This run uses the IHP SG13G2 PDK with a modified .lib file. The gates' delay, capacitance and power values were changed, so the results differ from those of the original IHP SG13G2. The other PDK files (.lef, .gds, wire RC) are unchanged.

File: src/rtl/register_file_pkg.sv
// ----------------------------------------------------------------------------
// register_file_pkg
//   Shared NoC constants so the flit input queue and its storage array agree
//   on the default geometry.
//     FLIT_WIDTH       : flit payload width in bits (12)
//     QUEUE_ADDR_WIDTH : input-queue pointer width (3 -> 8 entries)
// ----------------------------------------------------------------------------
package register_file_pkg;

    localparam int FLIT_WIDTH       = 12;
    localparam int QUEUE_ADDR_WIDTH = 3;

endpackage : register_file_pkg

File: src/rtl/register_file.sv
// ----------------------------------------------------------------------------
// register_file
//   Single-write-port, single-read-port register array of 2^addr_width words
//   of data_width bits. Used as the storage behind the flit input queue:
//   enqueue writes at the tail pointer, dequeue reads at the head pointer.
//
//   Writes are synchronous on CLK; reads are asynchronous (D_OUT is always
//   mem[ADDR_OUT], no read enable, no output register, no write bypass).
//   A write in a cycle with RST_N=0 is always discarded.
//
//   Configuration macro:
//     REGISTER_FILE_RESET_CLEAR_EN
//       defined   : every rising CLK edge with RST_N=0 clears all entries.
//       undefined : the array ignores reset (contents persist) and stays
//                   inferable as distributed RAM.
//
//   Ports:
//     CLK       in   1           clock, rising edge
//     RST_N     in   1           synchronous, active-low reset
//     ADDR_IN   in   addr_width  write address
//     ADDR_OUT  in   addr_width  read address
//     D_IN      in   data_width  write data
//     WE        in   1           write enable, active-high
//     D_OUT     out  data_width  read data = mem[ADDR_OUT]
// ----------------------------------------------------------------------------
module register_file
    import register_file_pkg::*;
#(
    parameter int data_width = FLIT_WIDTH,
    parameter int addr_width = QUEUE_ADDR_WIDTH
) (
    input  logic                  CLK,
    input  logic                  RST_N,
    input  logic [addr_width-1:0] ADDR_IN,
    input  logic [addr_width-1:0] ADDR_OUT,
    input  logic [data_width-1:0] D_IN,
    input  logic                  WE,
    output logic [data_width-1:0] D_OUT
);

    localparam int DEPTH = 1 << addr_width;

    logic [data_width-1:0] mem_q [DEPTH];

    // Reset wins over WE in both builds; only the clear-enabled build
    // actually touches the contents while in reset.
    always_ff @(posedge CLK) begin
        if (!RST_N) begin
`ifdef REGISTER_FILE_RESET_CLEAR_EN
            for (int i = 0; i < DEPTH; i++) begin
                mem_q[i] <= '0;
            end
`endif
        end else if (WE) begin
            mem_q[ADDR_IN] <= D_IN;
        end
    end

    // Full decode: every address is a real entry, so no range check.
    assign D_OUT = mem_q[ADDR_OUT];

endmodule : register_file

File: config.mk
export PLATFORM = ihp-sg13g2
export DESIGN_NAME = register_file
export DESIGN_NICKNAME = d
export VERILOG_FILES = /design/src/rtl/register_file_pkg.sv /design/src/rtl/register_file.sv
export SDC_FILE = /design/constraint.sdc
export NUM_CORES = 1
export LEC_CHECK = 0
export BUFFER_PORTS_ARGS = -buffer_cell sg13g2_buf_2
export CAP_MARGIN = 30
export CORE_UTILIZATION = 55
export DETAILED_ROUTE_END_ITERATION = 12
export GPL_ROUTABILITY_DRIVEN = 0
export GPL_TIMING_DRIVEN = 0
export LIB_FILES = /design/modified/sg13g2_stdcell_typ_1p20V_25C.lib
export PLACE_DENSITY = 0.77
export SYNTH_ARGS = -nofsm -noshare
export SYNTH_HDL_FRONTEND = slang
export SYNTH_SLANG_ARGS = --single-unit
File: constraint.sdc
create_clock -name CLK -period 1.7 [get_ports CLK]
set_input_delay 0.17 -clock CLK [delete_from_list [all_inputs] [get_ports CLK]]
set_output_delay 0.17 -clock CLK [all_outputs]
set_load 0.01 [all_outputs]
File: ihp-sg13g2_excerpts/config.mk
# From ihp-sg13g2/config.mk (excerpt)
# A value set with ?= is a default, which the design's own settings replace.
export DONT_USE_CELLS += \
sg13g2_lgcp_1 \
sg13g2_sighold \
sg13g2_slgcp_1 \
sg13g2_dfrbp_2
export MIN_ROUTING_LAYER    ?= Metal2
export MAX_ROUTING_LAYER    ?= Metal5
File: ihp-sg13g2_excerpts/tech.lef
# From ihp-sg13g2/lef/sg13g2_tech.lef (excerpt)
LAYER Metal1
  TYPE ROUTING ;
  DIRECTION HORIZONTAL ;
  PITCH 0.42 ;
  WIDTH 0.16 ;
END Metal1
LAYER Metal2
  TYPE ROUTING ;
  DIRECTION VERTICAL ;
  PITCH 0.48 ;
  WIDTH 0.20 ;
END Metal2
LAYER Metal3
  TYPE ROUTING ;
  DIRECTION HORIZONTAL ;
  PITCH 0.42 ;
  WIDTH 0.20 ;
END Metal3
LAYER Metal4
  TYPE ROUTING ;
  DIRECTION VERTICAL ;
  PITCH 0.48 ;
  WIDTH 0.20 ;
END Metal4
LAYER Metal5
  TYPE ROUTING ;
  DIRECTION HORIZONTAL ;
  PITCH 0.42 ;
  WIDTH 0.20 ;
END Metal5
# From ihp-sg13g2/lef/sg13g2_stdcell.lef (excerpt)
SITE CoreSite
  CLASS CORE ;
  SIZE 0.48 BY 3.78 ;
END CoreSite
File: ihp-sg13g2_excerpts/setRC.tcl
# From ihp-sg13g2/setRC.tcl (excerpt)
# kohm/um and pF/um, for estimates until the routed wires are extracted.
set_layer_rc -layer Metal2 -resistance 2.53519E-03 -capacitance 1.69121E-04
set_layer_rc -layer Metal3 -resistance 1.54329E-03 -capacitance 1.82832E-04
set_layer_rc -layer Metal4 -resistance 6.31424E-04 -capacitance 1.66454E-04
set_layer_rc -layer Metal5 -resistance 6.84051E-04 -capacitance 8.57431E-05
set_wire_rc -signal -resistance 2.07259E-03 -capacitance 1.73072E-04
set_wire_rc -clock -resistance 2.48603E-03 -capacitance 1.44812E-04
File: ihp-sg13g2_excerpts/modified/cells.lib
/* modified .lib: these are not the original PDK's values */
/* An excerpt, not the whole library; the values are the modified ones that the flow read. It holds,
   for a selection of cell families, the type with the most total area after synthesis of the first
   run. Some cells of the worst setup path after synthesis of the first run are included. Some of
   that path's arcs have their delay table, with only the index points near the path's slews and
   loads. Where several tables fit an arc's edges, the slowest sets its delay; tables that set no
   delay on this path are left out. The other tables are samples, cut to their first index points.
   Everything else is left out. */
/* /design/modified/sg13g2_stdcell_typ_1p20V_25C.lib (modified) */
library (sg13g2_stdcell_typ_1p20V_25C) {
  delay_model : table_lookup;
  capacitive_load_unit (1,pf);
  leakage_power_unit : "1pW";
  time_unit : "1ns";
  voltage_unit : "1V";
  nom_voltage : 1.2;
  power_lut_template (POWER_7x7ds1) {
    variable_1 : input_transition_time;
    variable_2 : total_output_net_capacitance;
  }
  lu_table_template (TIMING_DELAY_7x7ds1) {
    variable_1 : input_net_transition;
    variable_2 : total_output_net_capacitance;
  }
  power_lut_template (passive_POWER_7x1ds1) {
    variable_1 : input_transition_time;
  }
  cell (sg13g2_buf_2) {
    area : 9.072;
    cell_leakage_power : 99.8498;
    pin (X) {
      direction : "output";
      function : "A";
      max_capacitance : 0.6;
      timing () {
        related_pin : "A";
        timing_sense : positive_unate;
        timing_type : combinational;
        cell_rise (TIMING_DELAY_7x7ds1) {
          index_1 ("0.0186, 0.0966, 0.174");
          index_2 ("0.001, 0.0468, 0.078, 0.1296");
          values ( \
            "0.0588717, 0.132512, 0.178465, 0.254014", \
            "0.0981838, 0.172959, 0.218862, 0.294358", \
            "0.12362, 0.19995, 0.245924, 0.321513" \
          );
        }
      }
      internal_power () {
        related_pin : "A";
        rise_power (POWER_7x7ds1) {
          index_1 ("0.0186, 0.0966");
          index_2 ("0.001, 0.0468, 0.078");
          values ( \
            "0.00874219, 0.00962937, 0.00964377", \
            "0.00850393, 0.00916596, 0.00938475" \
          );
        }
      }
    }
    pin (A) {
      direction : "input";
      capacitance : 0.00322169;
      rise_capacitance : 0.00327549;
      fall_capacitance : 0.00316789;
    }
  }
  cell (sg13g2_dfrbpq_1) {
    area : 48.9888;
    cell_leakage_power : 459.464;
    pin (Q) {
      direction : "output";
      function : "IQ";
      max_capacitance : 0.3;
      timing () {
        related_pin : "CLK";
        timing_sense : non_unate;
        timing_type : rising_edge;
        cell_rise (TIMING_DELAY_7x7ds1) {
          index_1 ("0.0186, 0.0966, 0.174");
          index_2 ("0.001, 0.0234");
          values ( \
            "0.211021, 0.299101", \
            "0.261742, 0.350598", \
            "0.296395, 0.385088" \
          );
        }
      }
    }
    pin (CLK) {
      direction : "input";
      capacitance : 0.00337901;
      rise_capacitance : 0.00362261;
      fall_capacitance : 0.00309481;
      internal_power () {
        rise_power (passive_POWER_7x1ds1) {
          index_1 ("0.0186, 0.0966");
          values ( \
            "0.00872697, 0.0084218" \
          );
        }
      }
    }
    pin (D) {
      direction : "input";
      capacitance : 0.00173194;
      rise_capacitance : 0.00171963;
      fall_capacitance : 0.00174426;
    }
    pin (RESET_B) {
      direction : "input";
      capacitance : 0.00620573;
      rise_capacitance : 0.00621784;
      fall_capacitance : 0.00619562;
    }
    ff (IQ,IQN) {
      clear : "RESET_B'";
      clocked_on : "CLK";
      next_state : "D";
    }
  }
  cell (sg13g2_mux2_1) {
    area : 18.144;
    cell_leakage_power : 150.267;
    pin (X) {
      direction : "output";
      function : "(!S*A0)+(S*A1)";
      max_capacitance : 0.3;
      timing () {
        related_pin : "A1";
        timing_sense : positive_unate;
        timing_type : combinational;
        cell_fall (TIMING_DELAY_7x7ds1) {
          index_1 ("0.0186, 0.0966");
          index_2 ("0.001, 0.0234");
          values ( \
            "0.136761, 0.242193", \
            "0.181432, 0.288256" \
          );
        }
      }
      internal_power () {
        related_pin : "S";
        rise_power (POWER_7x7ds1) {
          index_1 ("0.0186, 0.0966, 0.174");
          index_2 ("0.001, 0.0234");
          values ( \
            "0.00635374, 0.00662016", \
            "0.0062898, 0.00654271", \
            "0.00626796, 0.00647131" \
          );
        }
      }
    }
    pin (A0) {
      direction : "input";
      capacitance : 0.00264152;
      rise_capacitance : 0.00268186;
      fall_capacitance : 0.00260118;
    }
    pin (A1) {
      direction : "input";
      capacitance : 0.00274038;
      rise_capacitance : 0.00278056;
      fall_capacitance : 0.0027002;
    }
    pin (S) {
      direction : "input";
      capacitance : 0.00479779;
      rise_capacitance : 0.00484176;
      fall_capacitance : 0.00475383;
    }
  }
  cell (sg13g2_mux4_1) {
    area : 38.1024;
    pin (X) {
      direction : "output";
      function : "(A0*(!S0*!S1))+(A1*(S0*!S1))+(A2*(!S0*S1))+(A3*(S0*S1))";
      max_capacitance : 0.3;
      timing () {
        related_pin : "S0";
        timing_sense : negative_unate;
        timing_type : combinational;
        when : "(A2 * !A3 * S1)";
        cell_fall (TIMING_DELAY_7x7ds1) {
          index_1 ("0.174, 0.3294");
          index_2 ("0.001, 0.0234");
          values ( \
            "0.366156, 0.479964", \
            "0.418556, 0.532095" \
          );
        }
      }
    }
    pin (A0) {
      direction : "input";
      capacitance : 0.00264328;
      rise_capacitance : 0.00268459;
      fall_capacitance : 0.00260197;
    }
    pin (A1) {
      direction : "input";
      capacitance : 0.00262175;
      rise_capacitance : 0.00266052;
      fall_capacitance : 0.00258299;
    }
    pin (A2) {
      direction : "input";
      capacitance : 0.002642;
      rise_capacitance : 0.00268166;
      fall_capacitance : 0.00260233;
    }
    pin (A3) {
      direction : "input";
      capacitance : 0.00270067;
      rise_capacitance : 0.00273922;
      fall_capacitance : 0.00266211;
    }
    pin (S0) {
      direction : "input";
      capacitance : 0.00783634;
      rise_capacitance : 0.00933913;
      fall_capacitance : 0.00633355;
    }
    pin (S1) {
      direction : "input";
      capacitance : 0.00476715;
      rise_capacitance : 0.00481964;
      fall_capacitance : 0.00471466;
    }
  }
  cell (sg13g2_nand2b_1) {
    area : 9.072;
    cell_leakage_power : 82.3155;
    pin (Y) {
      direction : "output";
      function : "!(!A_N*B)";
      max_capacitance : 0.3;
      timing () {
        related_pin : "A_N";
        timing_sense : positive_unate;
        timing_type : combinational;
        cell_rise (TIMING_DELAY_7x7ds1) {
          index_1 ("0.0186, 0.0966, 0.174");
          index_2 ("0.001, 0.0234");
          values ( \
            "0.0760513, 0.171642", \
            "0.124744, 0.221168", \
            "0.155453, 0.25276" \
          );
        }
      }
    }
    pin (A_N) {
      direction : "input";
      capacitance : 0.00255609;
      rise_capacitance : 0.00259019;
      fall_capacitance : 0.00252198;
    }
    pin (B) {
      direction : "input";
      capacitance : 0.00344892;
      rise_capacitance : 0.00358383;
      fall_capacitance : 0.00331403;
    }
  }
  cell (sg13g2_nor2_1) {
    area : 7.2576;
    cell_leakage_power : 48.9249;
    pin (Y) {
      direction : "output";
      function : "!(A+B)";
      max_capacitance : 0.3;
      timing () {
        related_pin : "A";
        timing_sense : negative_unate;
        timing_type : combinational;
        cell_rise (TIMING_DELAY_7x7ds1) {
          index_1 ("0.0186, 0.0966, 0.174");
          index_2 ("0.001, 0.0234");
          values ( \
            "0.0658582, 0.27148", \
            "0.103009, 0.320343", \
            "0.123195, 0.362978" \
          );
        }
      }
    }
    pin (A) {
      direction : "input";
      capacitance : 0.00282783;
      rise_capacitance : 0.00280133;
      fall_capacitance : 0.00285434;
    }
    pin (B) {
      direction : "input";
      capacitance : 0.00271473;
      rise_capacitance : 0.00278328;
      fall_capacitance : 0.00264617;
    }
  }
  cell (sg13g2_tiehi) {
    area : 7.2576;
    cell_leakage_power : 46.4529;
    pin (L_HI) {
      direction : "output";
      function : "1";
    }
  }
}
(results with the modified .lib)
* Use of the excerpt's cells after synthesis of the first run
** Cells by type
- dfrbpq_1 :: count 96, area 4702.9 um^2
- mux2_1 :: count 108, area 1959.6 um^2
- mux4_1 :: count 24, area 914.5 um^2
- buf_2 :: count 8, area 72.6 um^2
- nor2_1 :: count 6, area 43.5 um^2
- nand2b_1 :: count 2, area 18.1 um^2
- tiehi :: count 1, area 7.3 um^2
- other types (6) :: count 12, area 134.3 um^2
- all cells :: count 257, area 7852.7 um^2

* Cell delays on the worst setup path before layout of the first run
OpenSTA, ideal clock, no wires.
** Launch
- Path kind :: in2out
- Arrival at the input port :: 0.1700 ns
** Arcs
- buf_2 :: timing arc A->X, edges rise->rise, slew at the input 0.0000 ns, load 0.0439 pF, cell delay 0.1182 ns, output arrival 0.2882 ns
- buf_2 :: timing arc A->X, edges rise->rise, slew at the input 0.1033 ns, load 0.0934 pF, cell delay 0.2437 ns, output arrival 0.5320 ns
- mux4_1 :: timing arc S0->X, edges rise->fall, slew at the input 0.2083 ns, load 0.0027 pF, cell delay 0.3864 ns, output arrival 0.9183 ns
- mux2_1 :: timing arc A1->X, edges fall->fall, slew at the input 0.0568 ns, load 0.0100 pF, cell delay 0.2013 ns, output arrival 1.1196 ns
** At the end point
- Arrival time :: 1.1196 ns
- Data required time :: 1.5300 ns
- Path slack :: 0.4104 ns

(results with the modified .lib)
==> run_results.csv, run 1 <==
group,metric,value,unit
run_status,outcome,"finished, violations left",
run_status,violations,"max-fanout violations",
worst_setup_path,cp_max_fo,8,
synth,syn_area,0.00785,mm2
clocking,htree_levels,4,
clocking,clk_path_buf_depth,2,
cells_and_area,regMostFlops,"mem_q",
cells_and_area,area_growth,18.6,%
routing,drt_iter0_markers,79,
synth,synthMostInstantiatedCell,"mux2_1",
routing,wl_per_cell,29.9,um
grt,grt_overflow,0,
timing,slew_headroom,0.850,
timing,period_share,0.962,
clocking,cts_post_setup_buffers_inserted,0,
floorplanning,core_area,0.0139,mm2
clocking,clkLatencyLatePin,0.39,ns
placed_design,post-dp-hpwl,8930,um
floorplanning,tap_cells,0,
worst_setup_path,reg2reg_depth,1,
routing,dr.max_layer_used,"Metal5",
synth,ys_types,13,
grt,grt_pass1_vias,2716,
synth,syn_inst,257,
synth,ys_ff_latch,96,
routing,vias_per_cell,5.84,
worst_setup_path,crit_type,"primary input to output port",
pwr,fin_total_pwr,4.94,mW
grt,grt_pass1_wl,19100,um
synth,syn_area_per_cell,30.6,um2
clocking,clkTransAtPathRegs,0.04,ns
timing,setup_tns,0,ns
timing,drv_fanout,1,
cells_and_area,largestRegisters,"mem_q x96",
routing,route.metal3.wl,5480,um
worst_setup_path,r2r-end,"mem_q[4][9]",
synth,synthTopCellsByArea,"dfrbpq_1 (60%), mux2_1 (25%), mux4_1 (12%)",
clocking,cts_tree,"built",
worst_setup_path,critical_path.endpoint,"D_OUT[5]",
routing,wl_metal4,81,um
hold_path,min_from,"D_IN[10]",
synth,netlist.area_leader.share,0.599,
routing,wl,12300,um
worst_setup_path,r2r_setup_slack,1.09,ns
cells_and_area,layout.nets,435,
synth,yosysTopAreaCell,"dfrbpq_1",
floorplanning,die_h,154,um
synth,synthTopCellsByCount,"mux2_1 (108), dfrbpq_1 (96), mux4_1 (24)",
worst_setup_path,end_kind,"output port",
synth,synth_flop_cell,"dfrbpq_1",
timing,worstMarginPinSlew,0.377,ns
worst_setup_path,r2r_start,"mem_q[4][9]",
cells_and_area,fin_cells,412,
routing,via_count,2407,
cells_and_area,drive_gt1_frac,0.155,
floorplanning,start_util,0.563,
pwr,leakage,273,nW
worst_setup_path,startpoint_type,"primary input",
routing,first_pass_iters,4,
synth,yosysWarnings,1,
clocking,clock_sinks,96,
timing,grt_setup_unrepaired,"false",
routing,antenna_left,0,
cells_and_area,regArea,0.00470,mm2
floorplanning,placementRows,31,
timing,timing_hold_violations_final,0,
pwr,power_density,530,mW/mm2
routing,wirelength_metal2,6740,um
placed_design,detailed_place.area,0.00891,mm2
floorplanning,die-area,0.0239,mm2
hold_path,hold_class,"primary input to register",
floorplanning,die_w,154,um
timing,finalClockSkew,0,ns
floorplanning,io-pin-count,33,
pwr,ir_worst_vdd,0.00605,V
grt,track_usage,0.0737,
synth,yosysSeqAreaShare,0.599,
grt,grt_max_degree,17,
cells_and_area,insertedDiodeCount,0,
cells_and_area,largest_reg_flops,96,
cells_and_area,multiInputGateArea,0.00300,mm2
routing,drc_errors,0,
cells_and_area,fillers,620,
timing,worst_slack,0.0639,ns
grt,antenna_found_initial,0,
worst_setup_path,arrival,1.47,ns
clocking,cts_buffers,17,
timing,drv_slew,0,
job,drv_cap,0,
placed_design,portBuffers,30,
worst_setup_path,cp-startpoint,"ADDR_OUT[2]",
cells_and_area,stdcell_area,0.00932,mm2
timing,max_freq,611,MHz
placed_design,dp_slack,-0.292,ns
timing,layout_min_cycle_time,1.64,ns
worst_setup_path,crit_required,1.53,ns
clocking,postCtsHoldBufs,0,
clocking,clockRootBuffer,"buf_4",
timing,setup_viol_count_final,0,
placed_design,dpl.cell_count,395,
## cell usage in the layout, fill, tap and decap left out
master	n
buf_1	14
buf_2	40
buf_4	5
buf_8	16
dfrbpq_1	96
mux2_1	108
mux4_1	24
nand2_1	1
nand2b_1	2
nand3_1	1
nand3b_1	1
nor2_1	5
nor2_2	1
nor3_2	2
tiehi	96
## metal layers
layer / vias up / GRT usage
Metal5: - / 0
Metal4: 2 / 0
Metal3: 17 / 0.118
Metal2: 1100 / 0.184
Metal1: 1288 / -
## timing repair
| item | CTS | global route |
|---|---|---|
| endpoints found under the hold margin | 0 | 0 |
| pin swaps | 0 | 0 |
| gates resized for setup | 2 | 3 |
| setup endpoints to repair | 10 | 8 |
## report_power, final
part | switching (mW) | internal [mW]
Clock | 0.615 | 0.646
Sequential | 0.163 | 2.93
Combinational | 0.240 | 0.342
Total | 1.02 | 3.92
## final cells by class
class,count,share of cell area
Buffer,15,0.0156
Clock buffer,17,0.0421
Multi-Input combinational cell,145,0.322
Sequential cell,96,0.505
Tie cell,96,0.0748
Timing Repair Buffer,43,0.0405
## critical path, stage by stage
cell and delay, ns:
buf_2 0.14, buf_2 0.16, buf_2 0.26, mux4_1 0.41, mux2_1 0.21, buf_2 0.11
## worst min-delay path by stage
stage / end / depth (start not counted)
floorplan: mem_q[0][0] / 1
global placement: mem_q[6][4] / 1
detailed placement: mem_q[6][8] / 1
CTS: mem_q[7][7] / 2
global route: mem_q[6][2] / 2
finish: mem_q[5][10] / 2
## stage by stage
stage / utilization / hold slack [ns]
2_1_floorplan: - / 0.354
3_3_place_gp: 0.632 / 0.434
3_5_place_dp: 0.639 / 0.436
4_1_cts: 0.667 / 0.0806
5_1_grt: 0.668 / 0.0775
6_report: 0.668 / 0.0927
## cell families (layout without fill, tap and decap cells)
logic type | Yosys count | in the layout | share of synthesized area
other cells | 1 | 96 | 0.000924
buf+inv | 15 | 75 | 0.0185
simple gates | 13 | 13 | 0.0157
mux | 132 | 132 | 0.366
flops | 96 | 96 | 0.599
Power figures use the tool's default switching activity.
==> run 2, diff against run 1 <==
- GPL_TIMING_DRIVEN: 0 -> unset
(results with the modified .lib)
==> run 2 against run 1 <==
  * Setup slack better by 0.20 ns
  * Clock skew is the same
  * The run still ends with max-fanout violations unresolved
  * Sequential cell count unchanged
  * Maximum frequency increased by 14%
  * Routed wire length fell by 3.5%
  * Core utilization about the same
  * Register-to-register slack barely moved
  * Critical path depth shrank 1
  * Clock power barely moved
  * Die area unchanged
  * Via count is 1.9% lower
==> run_results.csv, run 2 (synthesis gave the netlist of run 1 again) <==
group,metric,value,unit
cells_and_area,layout.nets,434,
pwr,pwr-share-comb,0.119,
timing,slew_headroom,0.879,
cells_and_area,insertedDiodeCount,0,
clocking,clkTransAtPathRegs,0.04,ns
routing,first_pass_iters,4,
clocking,htree_levels,4,
pwr,p_int,3.92,mW
timing,drv_fanout,1,
grt,grt_pass1_vias,2715,
worst_setup_path,end_kind,"output port",
grt,grt_overflow,0,
routing,via_count,2362,
clocking,cts_post_setup_buffers_inserted,0,
worst_setup_path,cp_max_fo,8,
grt,busiest_layer,"Metal2",
pwr,ir_worst_vdd,0.00742,V
cells_and_area,largestRegisters,"mem_q x96",
pwr,seqPwrFrac,0.629,
timing,finalClockSkew,0,ns
pwr,clkPwrFrac,0.252,
grt,grt.metal3_usage,0.112,
run_status,outcome,"finished, violations left",
floorplanning,tap_cells,0,
clocking,clk_path_buf_depth,2,
worst_setup_path,startpoint_type,"primary input",
worst_setup_path,crit_required,1.53,ns
clocking,clock_sinks,96,
floorplanning,die_h,154,um
routing,drt_iter0_markers,110,
grt,grt_pass1_wl,18800,um
cells_and_area,regMostFlops,"mem_q",
timing,worstMarginPinSlew,0.304,ns
routing,vias_per_cell,5.75,
routing,wl_metal4,156,um
routing,antenna_left,0,
timing,max_freq,698,MHz
timing,drv_slew,0,
grt,grt_max_degree,17,
clocking,cts-resized-gates,0,
grt,use_metal2,0.188,
clocking,cts_buffers,17,
timing,setup_viol_count_final,0,
hold_path,hold_class,"primary input to register",
pwr,leakage,274,nW
grt,grt_use_metal4,0,
routing,route.metal3.wl,5160,um
pwr,power_density,529,mW/mm2
placed_design,post-dp-hpwl,8980,um
placed_design,dpl.cell_count,394,
clocking,cts_tree,"built",
floorplanning,io-pin-count,33,
worst_setup_path,arrival,1.26,ns
placed_design,portBuffers,32,
run_status,violations,"max-fanout violations",
clocking,clockRootBuffer,"buf_4",
floorplanning,start_util,0.563,
routing,drc_errors,0,
floorplanning,die_w,154,um
clocking,clkLatencyLatePin,0.39,ns
floorplanning,placementRows,31,
cells_and_area,area_growth,18.7,%
cells_and_area,drive_gt1_frac,0.139,
cells_and_area,fillers,608,
timing,timing_hold_violations_final,0,
routing,wl_per_cell,28.9,um
cells_and_area,final_cell_mix,"mux2_1 (108), dfrbpq_1 (96), tiehi (96), buf_2 (34), mux4_1 (24)",
timing,setup_tns,0,ns
routing,wirelength_metal2,6540,um
cells_and_area,final_common_cell,"mux2_1",
grt,antenna_found_initial,0,
floorplanning,core_area,0.0139,mm2
cells_and_area,largest_reg_flops,96,
pwr,switching_share,0.204,
timing,layout_min_cycle_time,1.43,ns
worst_setup_path,crit_type,"primary input to output port",
routing,wl,11900,um
job,drv_cap,0,
grt,track_usage,0.0727,
cells_and_area,fin_cells,411,
timing,grt_setup_unrepaired,"false",
floorplanning,die-area,0.0239,mm2
timing,period_share,0.843,
pwr,switchingPower,1.01,mW
clocking,postCtsHoldBufs,0,
## run 2: changes by cell type in the layout (fill, tap and decap cells not counted), sizes merged
cell	delta
buf	-1
## run 2: area by class of cell
| class | instances | area, um2 | area share |
|---|---|---|---|
| Sequential cell | 96 | 4700 | 0.505 |
| Timing Repair Buffer | 57 | 532 | 0.0570 |
| Multi-Input combinational cell | 145 | 3000 | 0.322 |
| Clock buffer | 17 | 392 | 0.0420 |
| Tie cell | 96 | 697 | 0.0748 |
## run 2: power by group through the flow
stage	combinational [mW]	clock, mW	sequential, mW
after floorplan	0.421	0	3.06
after global routing	0.655	1.36	3.14
final	0.584	1.24	3.10
after CTS	0.593	1.28	3.10
after global placement	0.568	0	3.12
after detailed placement	0.586	0	3.13
## run 2: critical path: stages
cell and delay (ns):
buf_2 0.21, buf_4 0.23, mux4_1 0.35, mux2_1 0.20, buf_2 0.11
## run 2: final timing paths
path	cells after the start	endpoint	start	slack [ns]
setup / recovery	5	D_OUT[5]	ADDR_OUT[2]	0.27
hold / removal	2	mem_q[5][1]	D_IN[1]	0.10
setup reg to reg	1	mem_q[2][3]	mem_q[2][3]	1.09
hold reg to reg	1	mem_q[0][2]	mem_q[0][2]	0.45
## run 2: through the flow
stage	cell area [um2]	utilization	hold WS [ns]	setup WS [ns]	power, mW
finish	9320	0.668	0.100	0.268	4.93
global placement	8930	0.640	0.433	0.170	3.69
floorplan	8540	-	0.354	0.410	3.48
detailed placement	8930	0.640	0.435	0.118	3.72
CTS	9320	0.668	0.0843	0.242	4.97
global route	9320	0.668	0.0803	0.188	5.15
## run 2: per-layer routing
metal | share of wire | vias up
Metal1 | - | 1283
Metal3 | 0.43 | 18
Metal2 | 0.55 | 1059
Metal4 | 0.013 | 2
Metal5 | 0.0026 | -
==> run 3, diff against run 2 <==
- CORE_UTILIZATION: 55 -> 53
- clock period: 1.7 -> 1.2 ns (I/O delays scaled with it)
(results with the modified .lib)
==> run 3 against run 2 <==
  * The flow finishes with violations (max-fanout violations, negative setup slack)
  * Hold slack got worse by 0.048 ns
  * Non-clock buffer count grew 22
  * Power increased by 44%
  * Clock skew stayed put
  * Critical path type is now register to output port
  * Highest routed layer unchanged
==> run_results.csv, run 3 (synthesis gave the netlist of run 1 again) <==
group,metric,value,unit
timing,setup_viol_count_final,12,
timing,drv_fanout,1,
placed_design,detailed_place.area,0.00903,mm2
timing,drv_slew,0,
timing,grt_setup_unrepaired,"true",
floorplanning,placementRows,31,
cells_and_area,layout.nets,456,
floorplanning,io-pin-count,33,
timing,worstMarginPinSlew,0.231,ns
cells_and_area,drive_gt1_frac,0.224,
worst_setup_path,end_kind,"output port",
routing,wl_metal4,53,um
worst_setup_path,crit_required,1.08,ns
hold_path,hold_class,"primary input to register",
clocking,cts_tree,"built",
worst_setup_path,path_cells,"mux4_1, mux2_1, buf_2",
floorplanning,die_w,157,um
cells_and_area,largestRegisters,"mem_q x96",
grt,grt_pass1_wl,19000,um
cells_and_area,insertedDiodeCount,0,
worst_setup_path,crit_path_max_incr_delay,0.30,ns
clocking,clockRootBuffer,"buf_4",
worst_setup_path,arrival,1.25,ns
floorplanning,tap_cells,0,
grt,grt_overflow,0,
pwr,fin_total_pwr,7.09,mW
cells_and_area,fin_cells,433,
grt,grt_max_degree,17,
floorplanning,start_util,0.552,
cells_and_area,stdcell_area,0.00958,mm2
worst_setup_path,crit_family,"multiplexers",
clocking,clkLatencyLatePin,0.38,ns
grt,antenna_found_initial,0,
clocking,clkTransAtPathRegs,0.04,ns
cells_and_area,regMostFlops,"mem_q",
worst_setup_path,reg2reg_depth,3,
timing,max_freq,731,MHz
clocking,clk_path_buf_depth,2,
run_status,outcome,"finished, violations left",
cells_and_area,final_util,0.673,
routing,wirelength_metal2,6900,um
pwr,leakage,278,nW
floorplanning,die-area,0.0246,mm2
cells_and_area,largest_reg_flops,96,
worst_setup_path,cp_max_fo,2,
routing,wl,12400,um
routing,drt_iter0_markers,76,
worst_setup_path,startpoint_type,"register",
floorplanning,die_h,157,um
run_status,violations,"max-fanout violations, negative setup slack",
grt,grt_pass1_vias,2795,
timing,layout_min_cycle_time,1.37,ns
placed_design,portBuffers,32,
worst_setup_path,critPathBufInv,1,
routing,wl_per_cell,28.5,um
clocking,cts_buffers,17,
cells_and_area,final_common_cell,"mux2_1",
cells_and_area,final_cell_mix,"mux2_1 (108), tiehi (96), dfrbpq_1 (75), buf_2 (48), mux4_1 (24)",
timing,finalClockSkew,0,ns
placed_design,dpl.cell_count,399,
worst_setup_path,slowest_stage,"mux4_1",
routing,antenna_left,0,
worst_setup_path,worst-path-stages,3,
pwr,power_density,740,mW/mm2
placed_design,post-dp-hpwl,8890,um
floorplanning,core_area,0.0142,mm2
routing,via_count,2449,
timing,period_share,1.14,
worst_setup_path,crit_type,"register to output port",
timing,worst_slack,-0.168,ns
cells_and_area,area_growth,22.0,%
routing,route.metal3.wl,5410,um
grt,track_usage,0.0706,
hold_path,hold_depth,2,
pwr,ir_worst_vdd,0.00691,V
clocking,htree_levels,4,
clocking,clock_sinks,96,
timing,slew_headroom,0.908,
placed_design,dp_slack,-0.0842,ns
routing,vias_per_cell,5.66,
routing,first_pass_iters,4,
timing,timing_hold_violations_final,0,
job,drv_cap,0,
routing,drc_errors,0,
[run 3: cell count changes in the layout (fill, tap and decap cells not counted), sizes merged]
| cell | change |
|---|---|
| buf | +22 |
[run 3: worst reg2reg max path, stage by stage (launching register included)]
cell and delay [ns]:
dfrbpq_2 0.25, buf_1 0.07, buf_1 0.07, mux2_1 0.15
[run 3: worst paths after layout]
check              startpoint     endpoint  slack [ns]
hold reg to reg   mem_q[1][8]  mem_q[1][8]        0.45
hold / removal        D_IN[7]  mem_q[0][7]        0.05
setup reg to reg  mem_q[6][9]  mem_q[6][9]        0.49
setup / recovery  mem_q[6][2]     D_OUT[2]       -0.17
[run 3: metrics by stage]
stage / hold WS, ns / TNS, ns
after floorplan: 0.304 / -0.747
after global placement: 0.434 / -2.80
after detailed placement: 0.435 / -3.05
after CTS: 0.0420 / -1.68
after global routing: 0.0332 / -2.34
final: 0.0528 / -1.52
[run 3: cell type report]
cell class	count	area [um2]
multi-input cells	145	3000
fillers	631	4650
tie cells	96	697
clock buffers	17	392
repair buffers	79	753
flip-flops and latches	96	4740
[run 3: layer usage]
| layer | up-vias | share of wire | track usage |
|---|---|---|---|
| Metal5 | - | 0.00024 | 0 |
| Metal4 | 2 | 0.0043 | 0.000185 |
| Metal3 | 15 | 0.44 | 0.111 |
| Metal2 | 1111 | 0.56 | 0.178 |
| Metal1 | 1321 | - | - |
[run 3: power by group]
group | switching, mW | internal, mW
logic | 0.366 | 0.527
clock network | 0.864 | 0.913
registers | 0.238 | 4.18
total | 1.47 | 5.62
[run 3: timing repair]
| item | in CTS | in global routing |
|---|---|---|
| setup buffers | 12 | 5 |
| endpoints found under the setup margin | 12 | 12 |
| cloned | 0 | 0 |
| resized for setup | 5 | 16 |
| pin swaps | 0 | 0 |
| hold buffers | 0 | 0 |
